===== config.mk =====
export PLATFORM = ihp-sg13g2
export DESIGN_NAME = add4_seq_arb_flat
export DESIGN_NICKNAME = d
export VERILOG_FILES = /design/src/rtl/add4_seq_arb_if.sv /design/src/rtl/add4_seq_arb.sv /design/src/flat_wrapper.sv
export SDC_FILE = /design/constraint.sdc
export NUM_CORES = 1
export LEC_CHECK = 0
export ABC_AREA = 1
export BUFFER_PORTS_ARGS = -buffer_cell sg13g2_buf_2
export CAP_MARGIN = 30
export CORE_ASPECT_RATIO = 0.6
export CORE_MARGIN = 18
export CORE_UTILIZATION = 51
export DETAILED_ROUTE_END_ITERATION = 7
export HOLD_SLACK_MARGIN = 0.02
export PLACE_DENSITY = 0.87
export SYNTH_ARGS = -nofsm -noshare
export SYNTH_HDL_FRONTEND = slang
export SYNTH_SLANG_ARGS = --single-unit

===== constraint.sdc =====
create_clock -name clk -period 1.8 [get_ports clk]
set_input_delay 0.36 -clock clk [delete_from_list [all_inputs] [get_ports clk]]
set_output_delay 0.36 -clock clk [all_outputs]
set_load 0.005 [all_outputs]

===== src/rtl/add4_seq_arb_if.sv =====
// Request, response and external 4-bit adder signals shared by add4_seq_arb and its environment.
interface add4_seq_arb_if #(
    parameter int WIDTH = 16
);
    logic             req0_valid;
    logic             req0_ready;
    logic [WIDTH-1:0] req0_a;
    logic [WIDTH-1:0] req0_b;
    logic             req0_ci;

    logic             req1_valid;
    logic             req1_ready;
    logic [WIDTH-1:0] req1_a;
    logic [WIDTH-1:0] req1_b;
    logic             req1_ci;

    logic             rsp_valid;
    logic             rsp_ready;
    logic [WIDTH-1:0] rsp_sum;
    logic             rsp_co;
    logic             rsp_id;

    logic [3:0]       add_a;
    logic [3:0]       add_b;
    logic             add_ci;
    logic [3:0]       add_sum;
    logic             add_co;

    // The sequencer is the slave: it serves requests and owns the adder inputs.
    modport slave (
        input  req0_valid, req0_a, req0_b, req0_ci,
        input  req1_valid, req1_a, req1_b, req1_ci,
        input  rsp_ready, add_sum, add_co,
        output req0_ready, req1_ready,
        output rsp_valid, rsp_sum, rsp_co, rsp_id,
        output add_a, add_b, add_ci
    );

    modport master (
        output req0_valid, req0_a, req0_b, req0_ci,
        output req1_valid, req1_a, req1_b, req1_ci,
        output rsp_ready, add_sum, add_co,
        input  req0_ready, req1_ready,
        input  rsp_valid, rsp_sum, rsp_co, rsp_id,
        input  add_a, add_b, add_ci
    );
endinterface


===== src/rtl/add4_seq_arb.sv =====
// Round-robin arbiter plus nibble-serial sequencer: each WIDTH-bit add is run as
// WIDTH/4 passes through one external combinational 4-bit adder, chaining carry.
module add4_seq_arb #(
    parameter int WIDTH = 16
) (
    input  logic          clk,
    input  logic          rst_n,
    add4_seq_arb_if.slave bus
);

    localparam int NIB   = WIDTH / 4;
    localparam int NIB_W = (NIB > 1) ? $clog2(NIB) : 1;

    typedef enum logic [1:0] {
        IDLE,
        RUN,
        DONE
    } state_t;

    state_t           state;
    logic [NIB_W-1:0] nib;
    logic             carry_reg;
    logic             last_grant;

    logic [WIDTH-1:0] op_a;
    logic [WIDTH-1:0] op_b;
    logic             op_ci;
    logic             op_id;

    logic             rdy0;
    logic             rdy1;
    logic             last_nib;

    // Winner among the valid requesters; on a tie the one not served last wins.
    function automatic logic pick(input logic v0, input logic v1, input logic last);
        if (v0 && v1) begin
            return ~last;
        end
        return v1;
    endfunction

    function automatic logic [3:0] nib_of(input logic [WIDTH-1:0] v,
                                          input logic [NIB_W-1:0] idx);
        logic [WIDTH-1:0] s;
        s = v >> {idx, 2'b00};
        return s[3:0];
    endfunction

    function automatic logic [WIDTH-1:0] put_nib(input logic [WIDTH-1:0] v,
                                                 input logic [NIB_W-1:0] idx,
                                                 input logic [3:0]       n);
        logic [WIDTH-1:0] mask;
        logic [WIDTH-1:0] ins;
        mask = WIDTH'(4'hF) << {idx, 2'b00};
        ins  = WIDTH'(n) << {idx, 2'b00};
        return (v & ~mask) | ins;
    endfunction

    always_comb begin
        rdy0 = 1'b0;
        rdy1 = 1'b0;
        if (state == IDLE) begin
            if (pick(bus.req0_valid, bus.req1_valid, last_grant)) begin
                rdy1 = bus.req1_valid;
            end else begin
                rdy0 = bus.req0_valid;
            end
        end
    end

    assign bus.req0_ready = rdy0;
    assign bus.req1_ready = rdy1;
    assign last_nib       = (nib == NIB_W'(NIB - 1));

    // Adder port is only driven while a pass is in flight.
    always_comb begin
        bus.add_a  = 4'h0;
        bus.add_b  = 4'h0;
        bus.add_ci = 1'b0;
        if (state == RUN) begin
            bus.add_a  = nib_of(op_a, nib);
            bus.add_b  = nib_of(op_b, nib);
            bus.add_ci = (nib == '0) ? op_ci : carry_reg;
        end
    end

    // Operand capture at accept; these registers need no reset.
    always_ff @(posedge clk) begin
        if (rdy0 || rdy1) begin
            op_a  <= rdy1 ? bus.req1_a  : bus.req0_a;
            op_b  <= rdy1 ? bus.req1_b  : bus.req0_b;
            op_ci <= rdy1 ? bus.req1_ci : bus.req0_ci;
            op_id <= rdy1;
        end
    end

    always_ff @(posedge clk or negedge rst_n) begin
        if (!rst_n) begin
            state         <= IDLE;
            nib           <= '0;
            carry_reg     <= 1'b0;
            last_grant    <= 1'b1;
            bus.rsp_valid <= 1'b0;
            bus.rsp_sum   <= '0;
            bus.rsp_co    <= 1'b0;
            bus.rsp_id    <= 1'b0;
        end else begin
            case (state)
                IDLE: begin
                    if (rdy0 || rdy1) begin
                        state <= RUN;
                        nib   <= '0;
                    end
                end
                RUN: begin
                    // rsp_sum doubles as the result accumulator; rsp_valid qualifies it.
                    bus.rsp_sum <= put_nib(bus.rsp_sum, nib, bus.add_sum);
                    carry_reg   <= bus.add_co;
                    nib         <= nib + 1'b1;
                    if (last_nib) begin
                        state         <= DONE;
                        nib           <= '0;
                        bus.rsp_valid <= 1'b1;
                        bus.rsp_co    <= bus.add_co;
                        bus.rsp_id    <= op_id;
                    end
                end
                DONE: begin
                    if (bus.rsp_ready) begin
                        state         <= IDLE;
                        bus.rsp_valid <= 1'b0;
                        last_grant    <= bus.rsp_id;
                    end
                end
                default: begin
                    state <= IDLE;
                end
            endcase
        end
    end

endmodule


===== src/flat_wrapper.sv =====
// flat-port wrapper written by rule: the top's interface ports become plain ports
module add4_seq_arb_flat 
#(
    parameter int WIDTH = 16
)
  (clk, rst_n, bus_req0_valid, bus_req0_a, bus_req0_b, bus_req0_ci, bus_req1_valid, bus_req1_a, bus_req1_b, bus_req1_ci, bus_rsp_ready, bus_add_sum, bus_add_co, bus_req0_ready, bus_req1_ready, bus_rsp_valid, bus_rsp_sum, bus_rsp_co, bus_rsp_id, bus_add_a, bus_add_b, bus_add_ci);
  add4_seq_arb_if #(.WIDTH(WIDTH)) bus_i ();
  input  logic clk;
  input  logic rst_n;
  input wire logic [$bits(bus_i.req0_valid)-1:0] bus_req0_valid;
  input wire logic [$bits(bus_i.req0_a)-1:0] bus_req0_a;
  input wire logic [$bits(bus_i.req0_b)-1:0] bus_req0_b;
  input wire logic [$bits(bus_i.req0_ci)-1:0] bus_req0_ci;
  input wire logic [$bits(bus_i.req1_valid)-1:0] bus_req1_valid;
  input wire logic [$bits(bus_i.req1_a)-1:0] bus_req1_a;
  input wire logic [$bits(bus_i.req1_b)-1:0] bus_req1_b;
  input wire logic [$bits(bus_i.req1_ci)-1:0] bus_req1_ci;
  input wire logic [$bits(bus_i.rsp_ready)-1:0] bus_rsp_ready;
  input wire logic [$bits(bus_i.add_sum)-1:0] bus_add_sum;
  input wire logic [$bits(bus_i.add_co)-1:0] bus_add_co;
  output wire logic [$bits(bus_i.req0_ready)-1:0] bus_req0_ready;
  output wire logic [$bits(bus_i.req1_ready)-1:0] bus_req1_ready;
  output wire logic [$bits(bus_i.rsp_valid)-1:0] bus_rsp_valid;
  output wire logic [$bits(bus_i.rsp_sum)-1:0] bus_rsp_sum;
  output wire logic [$bits(bus_i.rsp_co)-1:0] bus_rsp_co;
  output wire logic [$bits(bus_i.rsp_id)-1:0] bus_rsp_id;
  output wire logic [$bits(bus_i.add_a)-1:0] bus_add_a;
  output wire logic [$bits(bus_i.add_b)-1:0] bus_add_b;
  output wire logic [$bits(bus_i.add_ci)-1:0] bus_add_ci;
  assign bus_i.req0_valid = bus_req0_valid;
  assign bus_i.req0_a = bus_req0_a;
  assign bus_i.req0_b = bus_req0_b;
  assign bus_i.req0_ci = bus_req0_ci;
  assign bus_i.req1_valid = bus_req1_valid;
  assign bus_i.req1_a = bus_req1_a;
  assign bus_i.req1_b = bus_req1_b;
  assign bus_i.req1_ci = bus_req1_ci;
  assign bus_i.rsp_ready = bus_rsp_ready;
  assign bus_i.add_sum = bus_add_sum;
  assign bus_i.add_co = bus_add_co;
  assign bus_req0_ready = bus_i.req0_ready;
  assign bus_req1_ready = bus_i.req1_ready;
  assign bus_rsp_valid = bus_i.rsp_valid;
  assign bus_rsp_sum = bus_i.rsp_sum;
  assign bus_rsp_co = bus_i.rsp_co;
  assign bus_rsp_id = bus_i.rsp_id;
  assign bus_add_a = bus_i.add_a;
  assign bus_add_b = bus_i.add_b;
  assign bus_add_ci = bus_i.add_ci;
  add4_seq_arb #(.WIDTH(WIDTH)) u_core (.clk(clk), .rst_n(rst_n), .bus(bus_i));
endmodule

===== ihp-sg13g2_excerpts/config.mk =====
# Excerpt of ihp-sg13g2/config.mk
# The design's config.mk overrides what is set with ?=.
export DONT_USE_CELLS += \
sg13g2_lgcp_1 \
sg13g2_sighold \
sg13g2_slgcp_1 \
sg13g2_dfrbp_2
export MIN_ROUTING_LAYER    ?= Metal2
export MAX_ROUTING_LAYER    ?= Metal5

===== ihp-sg13g2_excerpts/tech.lef =====
# Excerpt of ihp-sg13g2/lef/sg13g2_tech.lef
LAYER Metal1
  TYPE ROUTING ;
  DIRECTION HORIZONTAL ;
  PITCH 0.42 ;
  WIDTH 0.16 ;
END Metal1
LAYER Metal2
  TYPE ROUTING ;
  DIRECTION VERTICAL ;
  PITCH 0.48 ;
  WIDTH 0.20 ;
END Metal2
LAYER Metal3
  TYPE ROUTING ;
  DIRECTION HORIZONTAL ;
  PITCH 0.42 ;
  WIDTH 0.20 ;
END Metal3
LAYER Metal4
  TYPE ROUTING ;
  DIRECTION VERTICAL ;
  PITCH 0.48 ;
  WIDTH 0.20 ;
END Metal4
LAYER Metal5
  TYPE ROUTING ;
  DIRECTION HORIZONTAL ;
  PITCH 0.42 ;
  WIDTH 0.20 ;
END Metal5
# Excerpt of ihp-sg13g2/lef/sg13g2_stdcell.lef
SITE CoreSite
  CLASS CORE ;
  SIZE 0.48 BY 3.78 ;
END CoreSite

===== ihp-sg13g2_excerpts/setRC.tcl =====
# Excerpt of ihp-sg13g2/setRC.tcl
# kohm/um and pF/um, for estimates until the routed wires are extracted.
set_layer_rc -layer Metal2 -resistance 2.53519E-03 -capacitance 1.69121E-04
set_layer_rc -layer Metal3 -resistance 1.54329E-03 -capacitance 1.82832E-04
set_layer_rc -layer Metal4 -resistance 6.31424E-04 -capacitance 1.66454E-04
set_layer_rc -layer Metal5 -resistance 6.84051E-04 -capacitance 8.57431E-05
set_wire_rc -signal -resistance 2.07259E-03 -capacitance 1.73072E-04
set_wire_rc -clock -resistance 2.48603E-03 -capacitance 1.44812E-04

===== ihp-sg13g2_excerpts/cells.lib =====
/* Excerpt of the cell library that the flow read, with its values unchanged. It holds, for a
   selection of cell families, the type with the most total area after synthesis (run 1). It also
   covers part of the worst setup path after layout (run 1). Some of that path's arcs have their
   delay table, with only the index points near the path's slews and loads. Of an arc's conditions,
   only those that set its delay on the path are kept. Further tables are examples, with their first
   few index points only. Everything else is left out. */
/* ihp-sg13g2/lib/sg13g2_stdcell_typ_1p20V_25C.lib */
library (sg13g2_stdcell_typ_1p20V_25C) {
  delay_model : table_lookup;
  capacitive_load_unit (1,pf);
  leakage_power_unit : "1pW";
  time_unit : "1ns";
  voltage_unit : "1V";
  input_threshold_pct_fall : 50;
  input_threshold_pct_rise : 50;
  nom_temperature : 25;
  nom_voltage : 1.2;
  output_threshold_pct_fall : 50;
  output_threshold_pct_rise : 50;
  slew_lower_threshold_pct_fall : 20;
  slew_lower_threshold_pct_rise : 20;
  slew_upper_threshold_pct_fall : 80;
  slew_upper_threshold_pct_rise : 80;
  operating_conditions (sg13g2_stdcell_typ_1p20V_25C) {
    process : 1;
    temperature : 25;
    voltage : 1.2;
  }
  lu_table_template (TIMING_DELAY_7x7ds1) {
    variable_1 : input_net_transition;
    variable_2 : total_output_net_capacitance;
  }
  power_lut_template (passive_POWER_7x1ds1) {
    variable_1 : input_transition_time;
  }
  cell (sg13g2_a21oi_1) {
    area : 9.072;
    cell_leakage_power : 114.477;
    pin (Y) {
      direction : "output";
      function : "!((A1*A2)+B1)";
      max_capacitance : 0.3;
    }
    pin (A1) {
      direction : "input";
      capacitance : 0.00301392;
    }
    pin (A2) {
      direction : "input";
      capacitance : 0.00304949;
    }
    pin (B1) {
      direction : "input";
      capacitance : 0.00287829;
    }
  }
  cell (sg13g2_a22oi_1) {
    area : 10.8486;
    pin (Y) {
      direction : "output";
      function : "!((A1*A2)+(B1*B2))";
      max_capacitance : 0.3;
      timing () {
        related_pin : "B2";
        timing_sense : negative_unate;
        timing_type : combinational;
        when : "(A1 * !A2)";
        cell_fall (TIMING_DELAY_7x7ds1) {
          index_1 ("0.0966, 0.174, 0.3294, 0.6408");
          index_2 ("0.001, 0.0234, 0.039");
          values ( \
            "0.0598503, 0.170419, 0.23514", \
            "0.0741788, 0.206527, 0.275347", \
            "0.0935818, 0.263053, 0.343488", \
            "0.1207, 0.346919, 0.449692" \
          );
        }
      }
    }
    pin (A1) {
      direction : "input";
      capacitance : 0.00310361;
    }
    pin (A2) {
      direction : "input";
      capacitance : 0.00309569;
    }
    pin (B1) {
      direction : "input";
      capacitance : 0.00303787;
    }
    pin (B2) {
      direction : "input";
      capacitance : 0.00301539;
    }
  }
  cell (sg13g2_buf_2) {
    area : 9.072;
    pin (X) {
      direction : "output";
      function : "A";
      max_capacitance : 0.6;
      timing () {
        related_pin : "A";
        timing_sense : positive_unate;
        timing_type : combinational;
        cell_rise (TIMING_DELAY_7x7ds1) {
          index_1 ("0.0966, 0.174, 0.3294");
          index_2 ("0.001, 0.0468");
          values ( \
            "0.0935084, 0.164723", \
            "0.117733, 0.190429", \
            "0.152792, 0.229717" \
          );
        }
      }
    }
    pin (A) {
      direction : "input";
      capacitance : 0.00261926;
    }
  }
  cell (sg13g2_buf_8) {
    area : 23.5872;
    cell_leakage_power : 692.69;
    pin (X) {
      direction : "output";
      function : "A";
      max_capacitance : 2.4;
    }
    pin (A) {
      direction : "input";
      capacitance : 0.00856578;
    }
  }
  cell (sg13g2_dfrbpq_1) {
    area : 48.9888;
    cell_leakage_power : 510.516;
    pin (Q) {
      direction : "output";
      function : "IQ";
      max_capacitance : 0.3;
      timing () {
        related_pin : "CLK";
        timing_sense : non_unate;
        timing_type : rising_edge;
        cell_rise (TIMING_DELAY_7x7ds1) {
          index_1 ("0.0186, 0.0966");
          index_2 ("0.0234, 0.039");
          values ( \
            "0.221556, 0.264872", \
            "0.259702, 0.303134" \
          );
        }
      }
    }
    pin (CLK) {
      direction : "input";
      capacitance : 0.00276968;
      internal_power () {
        rise_power (passive_POWER_7x1ds1) {
          index_1 ("0.0186, 0.0966");
          values ( \
            "0.0110468, 0.0106605" \
          );
        }
      }
    }
    pin (D) {
      direction : "input";
      capacitance : 0.00141962;
    }
    pin (RESET_B) {
      direction : "input";
      capacitance : 0.00508666;
    }
    ff (IQ,IQN) {
      clear : "RESET_B'";
      clocked_on : "CLK";
      next_state : "D";
    }
  }
  cell (sg13g2_inv_1) {
    area : 5.4432;
    pin (Y) {
      direction : "output";
      function : "!(A)";
      max_capacitance : 0.3;
      timing () {
        related_pin : "A";
        timing_sense : negative_unate;
        timing_type : combinational;
        cell_rise (TIMING_DELAY_7x7ds1) {
          index_1 ("0.0186, 0.0966, 0.174");
          index_2 ("0.0234, 0.039, 0.0648");
          values ( \
            "0.0848969, 0.128137, 0.199515", \
            "0.127379, 0.172342, 0.243951", \
            "0.16103, 0.211237, 0.285953" \
          );
        }
      }
    }
    pin (A) {
      direction : "input";
      capacitance : 0.00286745;
    }
  }
  cell (sg13g2_nand2_1) {
    area : 7.2576;
    pin (Y) {
      direction : "output";
      function : "!(A*B)";
      max_capacitance : 0.3;
      timing () {
        related_pin : "A";
        timing_sense : negative_unate;
        timing_type : combinational;
        cell_fall (TIMING_DELAY_7x7ds1) {
          index_1 ("0.0966, 0.174, 0.3294");
          index_2 ("0.001, 0.0234");
          values ( \
            "0.0529312, 0.165599", \
            "0.0657727, 0.201198", \
            "0.083334, 0.257155" \
          );
        }
      }
    }
    pin (A) {
      direction : "input";
      capacitance : 0.00288593;
    }
    pin (B) {
      direction : "input";
      capacitance : 0.00297812;
    }
  }
  cell (sg13g2_nand3_1) {
    area : 9.072;
    cell_leakage_power : 87.1848;
    pin (Y) {
      direction : "output";
      function : "!(A*B*C)";
      max_capacitance : 0.3;
    }
    pin (A) {
      direction : "input";
      capacitance : 0.00287977;
    }
    pin (B) {
      direction : "input";
      capacitance : 0.00300949;
    }
    pin (C) {
      direction : "input";
      capacitance : 0.00297917;
    }
  }
  cell (sg13g2_nor2_1) {
    area : 7.2576;
    cell_leakage_power : 82.9235;
    pin (Y) {
      direction : "output";
      function : "!(A+B)";
      max_capacitance : 0.3;
    }
    pin (A) {
      direction : "input";
      capacitance : 0.00304068;
    }
    pin (B) {
      direction : "input";
      capacitance : 0.00291906;
    }
  }
}

# [Cells and area after synthesis (run 1), for the excerpt's cell types]
[synth_cells_by_type] cell="dfrbpq_1" count=59 area_um2=2890.3
[synth_cells_by_type] cell="nand3_1" count=67 area_um2=607.8
[synth_cells_by_type] cell="nand2_1" count=53 area_um2=384.7
[synth_cells_by_type] cell="a21oi_1" count=29 area_um2=263.1
[synth_cells_by_type] cell="a22oi_1" count=16 area_um2=173.6
[synth_cells_by_type] cell="nor2_1" count=22 area_um2=159.7
[synth_cells_by_type] cell="buf_8" count=4 area_um2=94.3
[synth_cells_by_type] cell="inv_1" count=12 area_um2=65.3
[synth_cells_by_type] cell="buf_2" count=7 area_um2=63.5
[synth_cells_by_type] cell="other types (13)" count=49 area_um2=537.1
[synth_cells_by_type] cell="all cells" count=318 area_um2=5239.4

# [Cell delays on the worst setup path of the routed design (run 1)]
# With extracted wires. A load is pins plus wire; the timer also models wire resistance, so a delay can differ from the table's value at that load.
[layout_launch] kind="register to output" launch_clock_arrival_ns=0.3327
[layout_path_arcs] cell="dfrbpq_1" pins="CLK->Q" edge_in_out="rise->rise" input_wire_delay_ns=0.0000 in_slew_ns=0.0302 fanout=6 load_cap_pF=0.0374 cell_delay_ns=0.2660 out_arrival_ns=0.5987
[layout_path_arcs] cell="nand2_1" pins="A->Y" edge_in_out="rise->fall" input_wire_delay_ns=0.0006 in_slew_ns=0.1570 fanout=3 load_cap_pF=0.0173 cell_delay_ns=0.1577 out_arrival_ns=0.7569
[layout_path_arcs] cell="inv_1" pins="A->Y" edge_in_out="fall->rise" input_wire_delay_ns=0.0003 in_slew_ns=0.1320 fanout=8 load_cap_pF=0.0420 cell_delay_ns=0.1980 out_arrival_ns=0.9552
[layout_path_arcs] cell="a22oi_1" pins="B2->Y" edge_in_out="rise->fall" input_wire_delay_ns=0.0013 in_slew_ns=0.1828 fanout=1 load_cap_pF=0.0039 cell_delay_ns=0.0926 out_arrival_ns=1.0491
[layout_path_arcs] cell="a21oi_1" pins="A1->Y" edge_in_out="fall->rise" input_wire_delay_ns=0.0000 in_slew_ns=0.0800 fanout=1 load_cap_pF=0.0100 cell_delay_ns=0.1221 out_arrival_ns=1.1713
[layout_path_arcs] cell="buf_2" pins="A->X" edge_in_out="rise->rise" input_wire_delay_ns=0.0002 in_slew_ns=0.1190 fanout=1 load_cap_pF=0.0078 cell_delay_ns=0.1112 out_arrival_ns=1.2826
[layout_capture] arrival_time_ns=1.2827 t_required_ns=1.4400 path_slack_ns=0.1573

==> results_dict.tcl, run 1 <==
set metrics [dict create \
    gp_congestion 0.546 \
    cts_buffers 17 \
    final_core_util 0.695 \
    avgSynthCellArea_um2 16.5 \
    endpoint_kind "output pin" \
    post_dp_cell_area_um2 6430 \
    grt_max_degree 17 \
    cp_top_family "buffers and inverters" \
    critPathMaxStageDelay_ns 0.27 \
    final_net_count 564 \
    drv_slew 0 \
    overflow 0 \
    vdd_ir_drop_max_mv 7.31 \
    drt_wl_total_mm 12.0 \
    cp_max_fo 8 \
    dieArea_um2 19100 \
    core-area_um2 9870 \
    worst_pin_slew_ns 0.237 \
    cts_root_buf "buf_4" \
    ys_types 22 \
    io_buffers 105 \
    yosysWarnings 1 \
    worstPathArrival_ns 1.28 \
    cp_num_buf_inv 2 \
    drc 0 \
    synth_area_leaders "dfrbpq_1, nand3_1, nand2_1" \
    startpoint "u_core.nib[0]" \
    synth_cells 318 \
    num_vias 2722 \
    reg2reg_slack_ns 0.59 \
    slew_headroom 0.906 \
    h-tree-depth 4 \
    grt_pass1_wl_mm 18.7 \
    skew_ns 0.00580 \
    start_kind "register" \
    r2r_end "u_core.op_a[14]" \
    worstHoldPathType "in -> reg" \
    synth_seq_cells 59 \
    hold_violations 0 \
    status "finished with violations" \
    ys.flop_type "dfrbpq_1" \
    ctsResizeCount 0 \
    synth_area_um2 5240 \
    clock_sinks 59 \
    hold-path-endpoint "u_core.state[1]" \
    tns_ns 0 \
    hp-start "bus_rsp_ready" \
    slowest_stage "dfrbpq_1" \
    drt-initial-drc-count 160 \
    routed_via_density 5.54 \
    std_cell_rows 20 \
    post-cts-setup-buffers 0 \
    die_x_um 167 \
    drv_fanout 1 \
    holdPathStages 2 \
    critical_path_class "reg -> out" \
    setup_violations 0 \
    hold_buffers 0 \
    pre_cts_slack_ns 0.417 \
    rsz0062_at_grt "no" \
    reg_top3 "u_core.bus.rsp_sum x16, u_core.op_a x16, u_core.op_b x16" \
    io_pins 106 \
    grt_antenna_before_repair 0 \
    clock.fmax_mhz 609 \
    clk-insertion-delay-late_ns 0.33 \
    timing.final.crit_share 0.913 \
    setup_slack_ns 0.157 \
    dieHeight_um 115 \
    power_density_nw_per_um2 780 \
    cts_tree "built" \
    synth.top_cell.area_share 0.552 \
    drv_cap 0 \
    drtPass1Iterations 4 \
    yosys-top-cells-count "nand3_1, dfrbpq_1, nand2_1" \
    initial_core_util 0.531 \
    synth_most_common_cell "nand3_1" \
    crit_path_cell_trace "nand2_1 > inv_1 > a22oi_1 > a21oi_1 > buf_2" \
    reg2regPathDepth 7 \
    cts.clk_slew.worst_paths_ns 0.03 \
    grt_pass1_vias 2889 \
    wl_per_cell_um 24.5 \
    clockBufferDepth 2 \
    ys_seq_area_frac 0.552 \
    synth_area_leader_cell "dfrbpq_1" \
    violations "max-fanout violations" \
    critPathRequiredTime_ns 1.44 \
    ant_nets 0 \
    drive_gt1_frac 0.328 \
    r2r_start "u_core.state[0]" \
    tap_cells 0 \
    grt_usage 0.0879 \
    min_period_ns 1.64 \
    hpwl_mm 9.67 \
    areaGrowthSynthToFinish_pct 30.9 \
    antenna_cells 0 \
    fin_total_pwr_mw 5.35 \
    leakagePower_nw 234 \
    stdcell_area_um2 6860 \
]
==> worst max path at each step <==
| stage | end | slack (ns) | cells past startpoint |
|---|---|---|---|
| floorplan | bus_req0_ready | 0.74 | 3 |
| global placement | bus_add_a[1] | 0.45 | 5 |
| detailed placement | u_core.op_a[13] | 0.42 | 8 |
| CTS | bus_add_b[2] | 0.07 | 5 |
| global route | bus_add_a[1] | 0.03 | 5 |
| finish | bus_add_a[1] | 0.16 | 5 |
==> power by group <==
group	total [mW]	switching, mW	internal [mW]
clock network	1.05	0.376	0.677
registers	2.84	0.241	2.60
logic	1.46	0.842	0.615
total	5.35	1.46	3.89
==> layout make-up <==
type                    instances  area [um2]
clock inverters                 5        27.2
repair buffers                135        1180
inverters                      16         102
fillers                       478        3010
multi-input cells             225        2020
tie cells                      34         247
clock buffers                  17         392
flip-flops and latches         59        2890
==> metrics by stage <==
stage,std cells,hold slack [ns]
after floorplan,351,0.269
after global placement,469,0.286
after detailed placement,469,0.289
after CTS,491,0.190
after global routing,491,0.173
final,491,0.188
==> per-layer routing <==
layer / vias to the layer above / global-route usage / routed length, um
Metal1: 1435 / - / -
Metal2: 1209 / 0.212 / 5890
Metal3: 75 / 0.147 / 5660
Metal4: 3 / 0.00305 / 483
Metal5: - / 0 / 9
==> layout by cell type (no fill, tap or decap), types with 2 or more instances in the layout <==
cell      synthesis  layout
nand2_1          53      53
nand2_2          21      21
buf_2             7     109
inv_1            12      17
buf_8             4      16
nand3_1          67      67
inv_2             2       2
nand4_1           3       3
a21oi_1          29      29
o21ai_1           3       3
nor2_1           22      19
tiehi             1      34
dfrbpq_1         59      59
nor2_2            7      10
buf_1             2      26
inv_4             2       2
a22oi_1          16      16
==> cells by family after synthesis <==
family,after synthesis,share of synthesized area
simple gates,175,0.289
flops,59,0.552
compound gates,49,0.0910
buf+inv,33,0.0634
mux,1,0.00346
other cells,1,0.00139
Note: power is estimated with default switching activity, not from simulation.
==> run 2: changes to the inputs <==
- REMOVE_ABC_BUFFERS: unset -> 1
==> results_dict.tcl, run 2 (same netlist as run 1, synthesis figures left out) <==
set metrics [dict create \
    grt_pass1_wl_mm 19.0 \
    ant_nets 0 \
    final_cells 493 \
    rsz0062_at_grt "no" \
    initial_core_util 0.531 \
    h-tree-depth 4 \
    violations "max-fanout violations" \
    whs_ns 0.195 \
    reg2reg_slack_ns 0.44 \
    core-area_um2 9870 \
    routed_via_density 5.66 \
    reg_top3 "u_core.bus.rsp_sum x16, u_core.op_a x16, u_core.op_b x16" \
    cts_root_buf "buf_4" \
    tap_cells 0 \
    metal4_length_um 467 \
    leakagePower_nw 232 \
    dieHeight_um 115 \
    wl_metal2_mm 6.24 \
    metal3WireLength_mm 5.70 \
    dieArea_um2 19100 \
    hold_violations 0 \
    slowest_stage "dfrbpq_1" \
    worst_pin_slew_ns 0.241 \
    overflow 0 \
    critPathMaxStageDelay_ns 0.24 \
    hp-start "bus_rsp_ready" \
    r2r_start "u_core.state[0]" \
    cts.clk_slew.worst_paths_ns 0.03 \
    crit_path_cell_trace "nor2_1 > buf_1 > a22oi_1 > a21oi_1 > buf_2" \
    clk-insertion-delay-late_ns 0.33 \
    vdd_ir_drop_max_mv 8.95 \
    clock.fmax_mhz 596 \
    antenna_cells 0 \
    grt_antenna_before_repair 0 \
    status "finished with violations" \
    worstPathArrival_ns 1.32 \
    timing.final.crit_share 0.933 \
    final_net_count 566 \
    std_cell_rows 20 \
    worstHoldPathType "in -> reg" \
    endpoint_kind "output pin" \
    mostFrequentLayoutCell "buf_2" \
    areaGrowthSynthToFinish_pct 31.0 \
    grt_max_degree 17 \
    drt_wl_total_mm 12.4 \
    grt_pass1_vias 2946 \
    critPathRequiredTime_ns 1.44 \
    cp_num_buf_inv 2 \
    drv_cap 0 \
    drv_slew 0 \
    clockBufferDepth 2 \
    die_x_um 167 \
    drtPass1Iterations 4 \
    cts_tree "built" \
    drv_fanout 1 \
    drive_gt1_frac 0.318 \
    slew_headroom 0.904 \
    min_period_ns 1.68 \
    hold_buffers 0 \
    clock_sinks 59 \
    drt-initial-drc-count 160 \
    dp_cells 471 \
    setup_violations 0 \
    gp_congestion 0.590 \
    grt_usage 0.0907 \
    num_vias 2791 \
    cp_top_family "buffers and inverters" \
    cp_max_fo 8 \
    cts_buffers 17 \
    start_kind "register" \
    io_pins 106 \
    wl_per_cell_um 25.2 \
    power_density_nw_per_um2 781 \
    hpwl_mm 10.0 \
    startpoint "u_core.nib[0]" \
    skew_ns 0.00552 \
    critical_path_class "reg -> out" \
    io_buffers 105 \
    fin_total_pwr_mw 5.36 \
    drc 0 \
    final_cell_mix "buf_2, nand3_1, dfrbpq_1" \
]
[run 2: cell types whose count changed in the layout (fill, tap and decap cells not counted)]
| cell | delta |
|---|---|
| buf_2 | -3 |
| buf_1 | +5 |
| nor2_1 | +1 |
| nor2_2 | -1 |
[run 2: per-layer routing]
layer | GRT usage | share of wire
Metal3 | 0.145 | 0.46
Metal5 | 0 | 0
Metal4 | 0.00305 | 0.038
Metal2 | 0.228 | 0.50
[run 2: what timing repair did]
item	in CTS	in global routing
resized for setup	0	2
endpoints found under the setup margin	0	6
setup buffers	0	0
[run 2: where the power goes]
group | switching [mW] | total, mW | internal, mW
sequential | 0.230 | 2.83 | 2.60
clock | 0.372 | 1.05 | 0.676
combinational | 0.868 | 1.48 | 0.614
total | 1.47 | 5.36 | 3.89
[run 2: worst paths after layout]
| check | end | cells past startpoint |
|---|---|---|
| worst max-delay path | bus_add_a[0] | 5 |
| worst min-delay path | u_core.state[1] | 2 |
| worst max register to register | u_core.bus.rsp_id | 7 |
| worst min register to register | u_core.last_grant | 1 |
| max in group asynchronous | u_core.nib[1] | 2 |
| min in group asynchronous | u_core.bus.rsp_sum[12] | 1 |
[run 2: area by class of cell]
class                      count  area, um2
clock buffer                  17        392
sequential                    59       2890
multi-input combinational    225       2020
fill                         486       3010
inverter                      16        102
tie                           34        247
clock inverter                 5       27.2
timing repair buffer         137       1190
[run 2: metrics by stage]
stage	cell area, um2	utilization	setup TNS, ns	setup slack, ns
detailed placement	6440	0.652	0	0.431
floorplan	5250	-	-0.0127	-0.0127
global route	6860	0.695	0	0.00749
global placement	6440	0.652	0	0.494
finish	6860	0.695	0	0.121
CTS	6850	0.694	0	0.0794
==> run 3: changes to the inputs <==
--- a/config.mk
+++ b/config.mk
@@ -16,4 +16,5 @@
 export PLACE_DENSITY = 0.87
 export REMOVE_ABC_BUFFERS = 1
+export SLEW_MARGIN = 20
 export SYNTH_ARGS = -nofsm -noshare
 export SYNTH_HDL_FRONTEND = slang
==> constraint.sdc (replaced) <==
create_clock -name clk -period 1.6 [get_ports clk]
set_input_delay 0.08 -clock clk [delete_from_list [all_inputs] [get_ports clk]]
set_output_delay 0.08 -clock clk [all_outputs]
set_load 0.005 [all_outputs]
==> results_dict.tcl, run 3 (same netlist as run 1, synthesis figures left out) <==
set metrics [dict create \
    status "finished with violations" \
    violations "max-fanout violations" \
    hold_violations 0 \
    critical_path_class "reg -> reg" \
    slew_headroom 0.893 \
    clockBufferDepth 2 \
    hpwl_mm 9.69 \
    clock_sinks 59 \
    use_metal4 0.0155 \
    r2r_start "u_core.last_grant" \
    worst_pin_slew_ns 0.270 \
    hp-start "bus_req0_valid" \
    drv_cap 0 \
    die_x_um 167 \
    startpoint "u_core.last_grant" \
    use_metal3 0.162 \
    drtPass1Iterations 4 \
    drt_wl_total_mm 16.6 \
    worstHoldPathType "in -> reg" \
    h-tree-depth 4 \
    post_dp_cell_area_um2 6390 \
    drv_fanout 1 \
    metal4_length_mm 1.41 \
    pre_cts_slack_ns 0.295 \
    cts_buffers 17 \
    dieHeight_um 115 \
    cts_tree "built" \
    stdcell_area_um2 8040 \
    setup_slack_ns 0.0639 \
    routed_via_density 6.11 \
    overflow 0 \
    vdd_ir_drop_max_mv 16.4 \
    grt_pass1_vias 3478 \
    critPathRequiredTime_ns 1.81 \
    regArea_um2 2890 \
    power_density_nw_per_um2 842 \
    fin_total_pwr_mw 6.77 \
    cts_root_buf "buf_4" \
    dieArea_um2 19100 \
    gp_congestion 0.584 \
    metal2_usage 0.313 \
    metal3WireLength_mm 6.69 \
    antenna_cells 0 \
    wl_metal2_mm 8.48 \
    ant_nets 0 \
    mostFrequentLayoutCell "buf_2" \
    leakagePower_nw 202 \
    grt_max_degree 17 \
    tap_cells 0 \
    multi_input_area_um2 2020 \
    skew_ns 0.00407 \
    num_vias 3434 \
    endpoint_kind "register" \
    drive_gt1_frac 0.288 \
    fill_cells 316 \
    grt_pass1_wl_mm 24.4 \
    top_usage_layer "Metal2" \
    clock.fmax_mhz 651 \
    io_pins 106 \
    grt_usage 0.116 \
    worstPathArrival_ns 1.74 \
    clk-insertion-delay-late_ns 0.33 \
    cp_max_fo 7 \
    initial_core_util 0.531 \
    areaGrowthSynthToFinish_pct 53.4 \
    timing.final.crit_share 0.960 \
    io_buffers 105 \
    core-area_um2 9870 \
    drv_slew 0 \
    setup_violations 0 \
    std_cell_rows 20 \
    grt_antenna_before_repair 0 \
    wl_per_cell_um 29.6 \
    drt-initial-drc-count 332 \
    final_net_count 635 \
    cts.clk_slew.worst_paths_ns 0.03 \
    min_period_ns 1.54 \
    reg_top3 "u_core.bus.rsp_sum x16, u_core.op_a x16, u_core.op_b x16" \
    final_cell_mix "buf_2, dlygate4sd3_1, nand3_1" \
    start_kind "register" \
    drc 0 \
]
## run 3: cell types whose count changed in the layout (fill, tap and decap cells not counted)
cell and change:
buf_1 -9, buf_2 +4, buf_4 +1, dlygate4sd3_1 +73
## run 3: layout make-up
type / instances / share of cell area
multi-input cells: 225 / 0.251
clock inverters: 5 / 0.00339
inverters: 16 / 0.0126
clock buffers: 17 / 0.0487
flip-flops and latches: 59 / 0.360
tie cells: 34 / 0.0307
repair buffers: 206 / 0.294
## run 3: final timing paths
path / endpoint / depth (start not counted) / slack [ns]
setup reg to reg: u_core.op_a[2] / 9 / 0.06
hold / removal: u_core.op_a[13] / 5 / 0.19
max in group asynchronous: u_core.bus.rsp_sum[10] / 4 / 0.77
hold reg to reg: u_core.bus.rsp_sum[12] / 2 / 0.31
setup / recovery: u_core.op_a[2] / 9 / 0.06
min in group asynchronous: u_core.bus.rsp_sum[15] / 2 / 0.37
## run 3: stage by stage
stage	util	hold WS, ns	setup TNS (ns)	cells
floorplan	-	0.161	-0.653	334
global placement	0.648	0.249	0	465
detailed placement	0.648	0.253	0	465
CTS	0.811	0.158	0	560
global route	0.815	0.196	-0.0140	562
finish	0.815	0.189	0	562
## run 3: power by group
| group | internal [mW] | switching (mW) | total, mW |
|---|---|---|---|
| Combinational | 1.13 | 1.20 | 2.32 |
| Sequential | 2.93 | 0.301 | 3.23 |
| Clock | 0.761 | 0.455 | 1.22 |
## run 3: layer usage
layer | part of all wire | vias up
Metal4 | 0.085 | 7
Metal2 | 0.51 | 1622
Metal1 | - | 1578
Metal3 | 0.40 | 227
Metal5 | 0.0019 | -
## run 3: worst max-delay path: stages (launching register included)
cell           delay [ns]
dfrbpq_1             0.18
inv_1                0.08
nand2_1              0.08
nand3_1              0.06
buf_4                0.10
buf_1                0.15
buf_2                0.16
nand3_1              0.13
nand3_1              0.08
dlygate4sd3_1        0.39
## run 3: timing repair
action | CTS | global route
setup buffers | 0 | 2
hold buffers | 73 | 0
setup endpoints to repair | 0 | 21
resized for setup | 0 | 6
endpoints found under the hold margin | 58 | 0
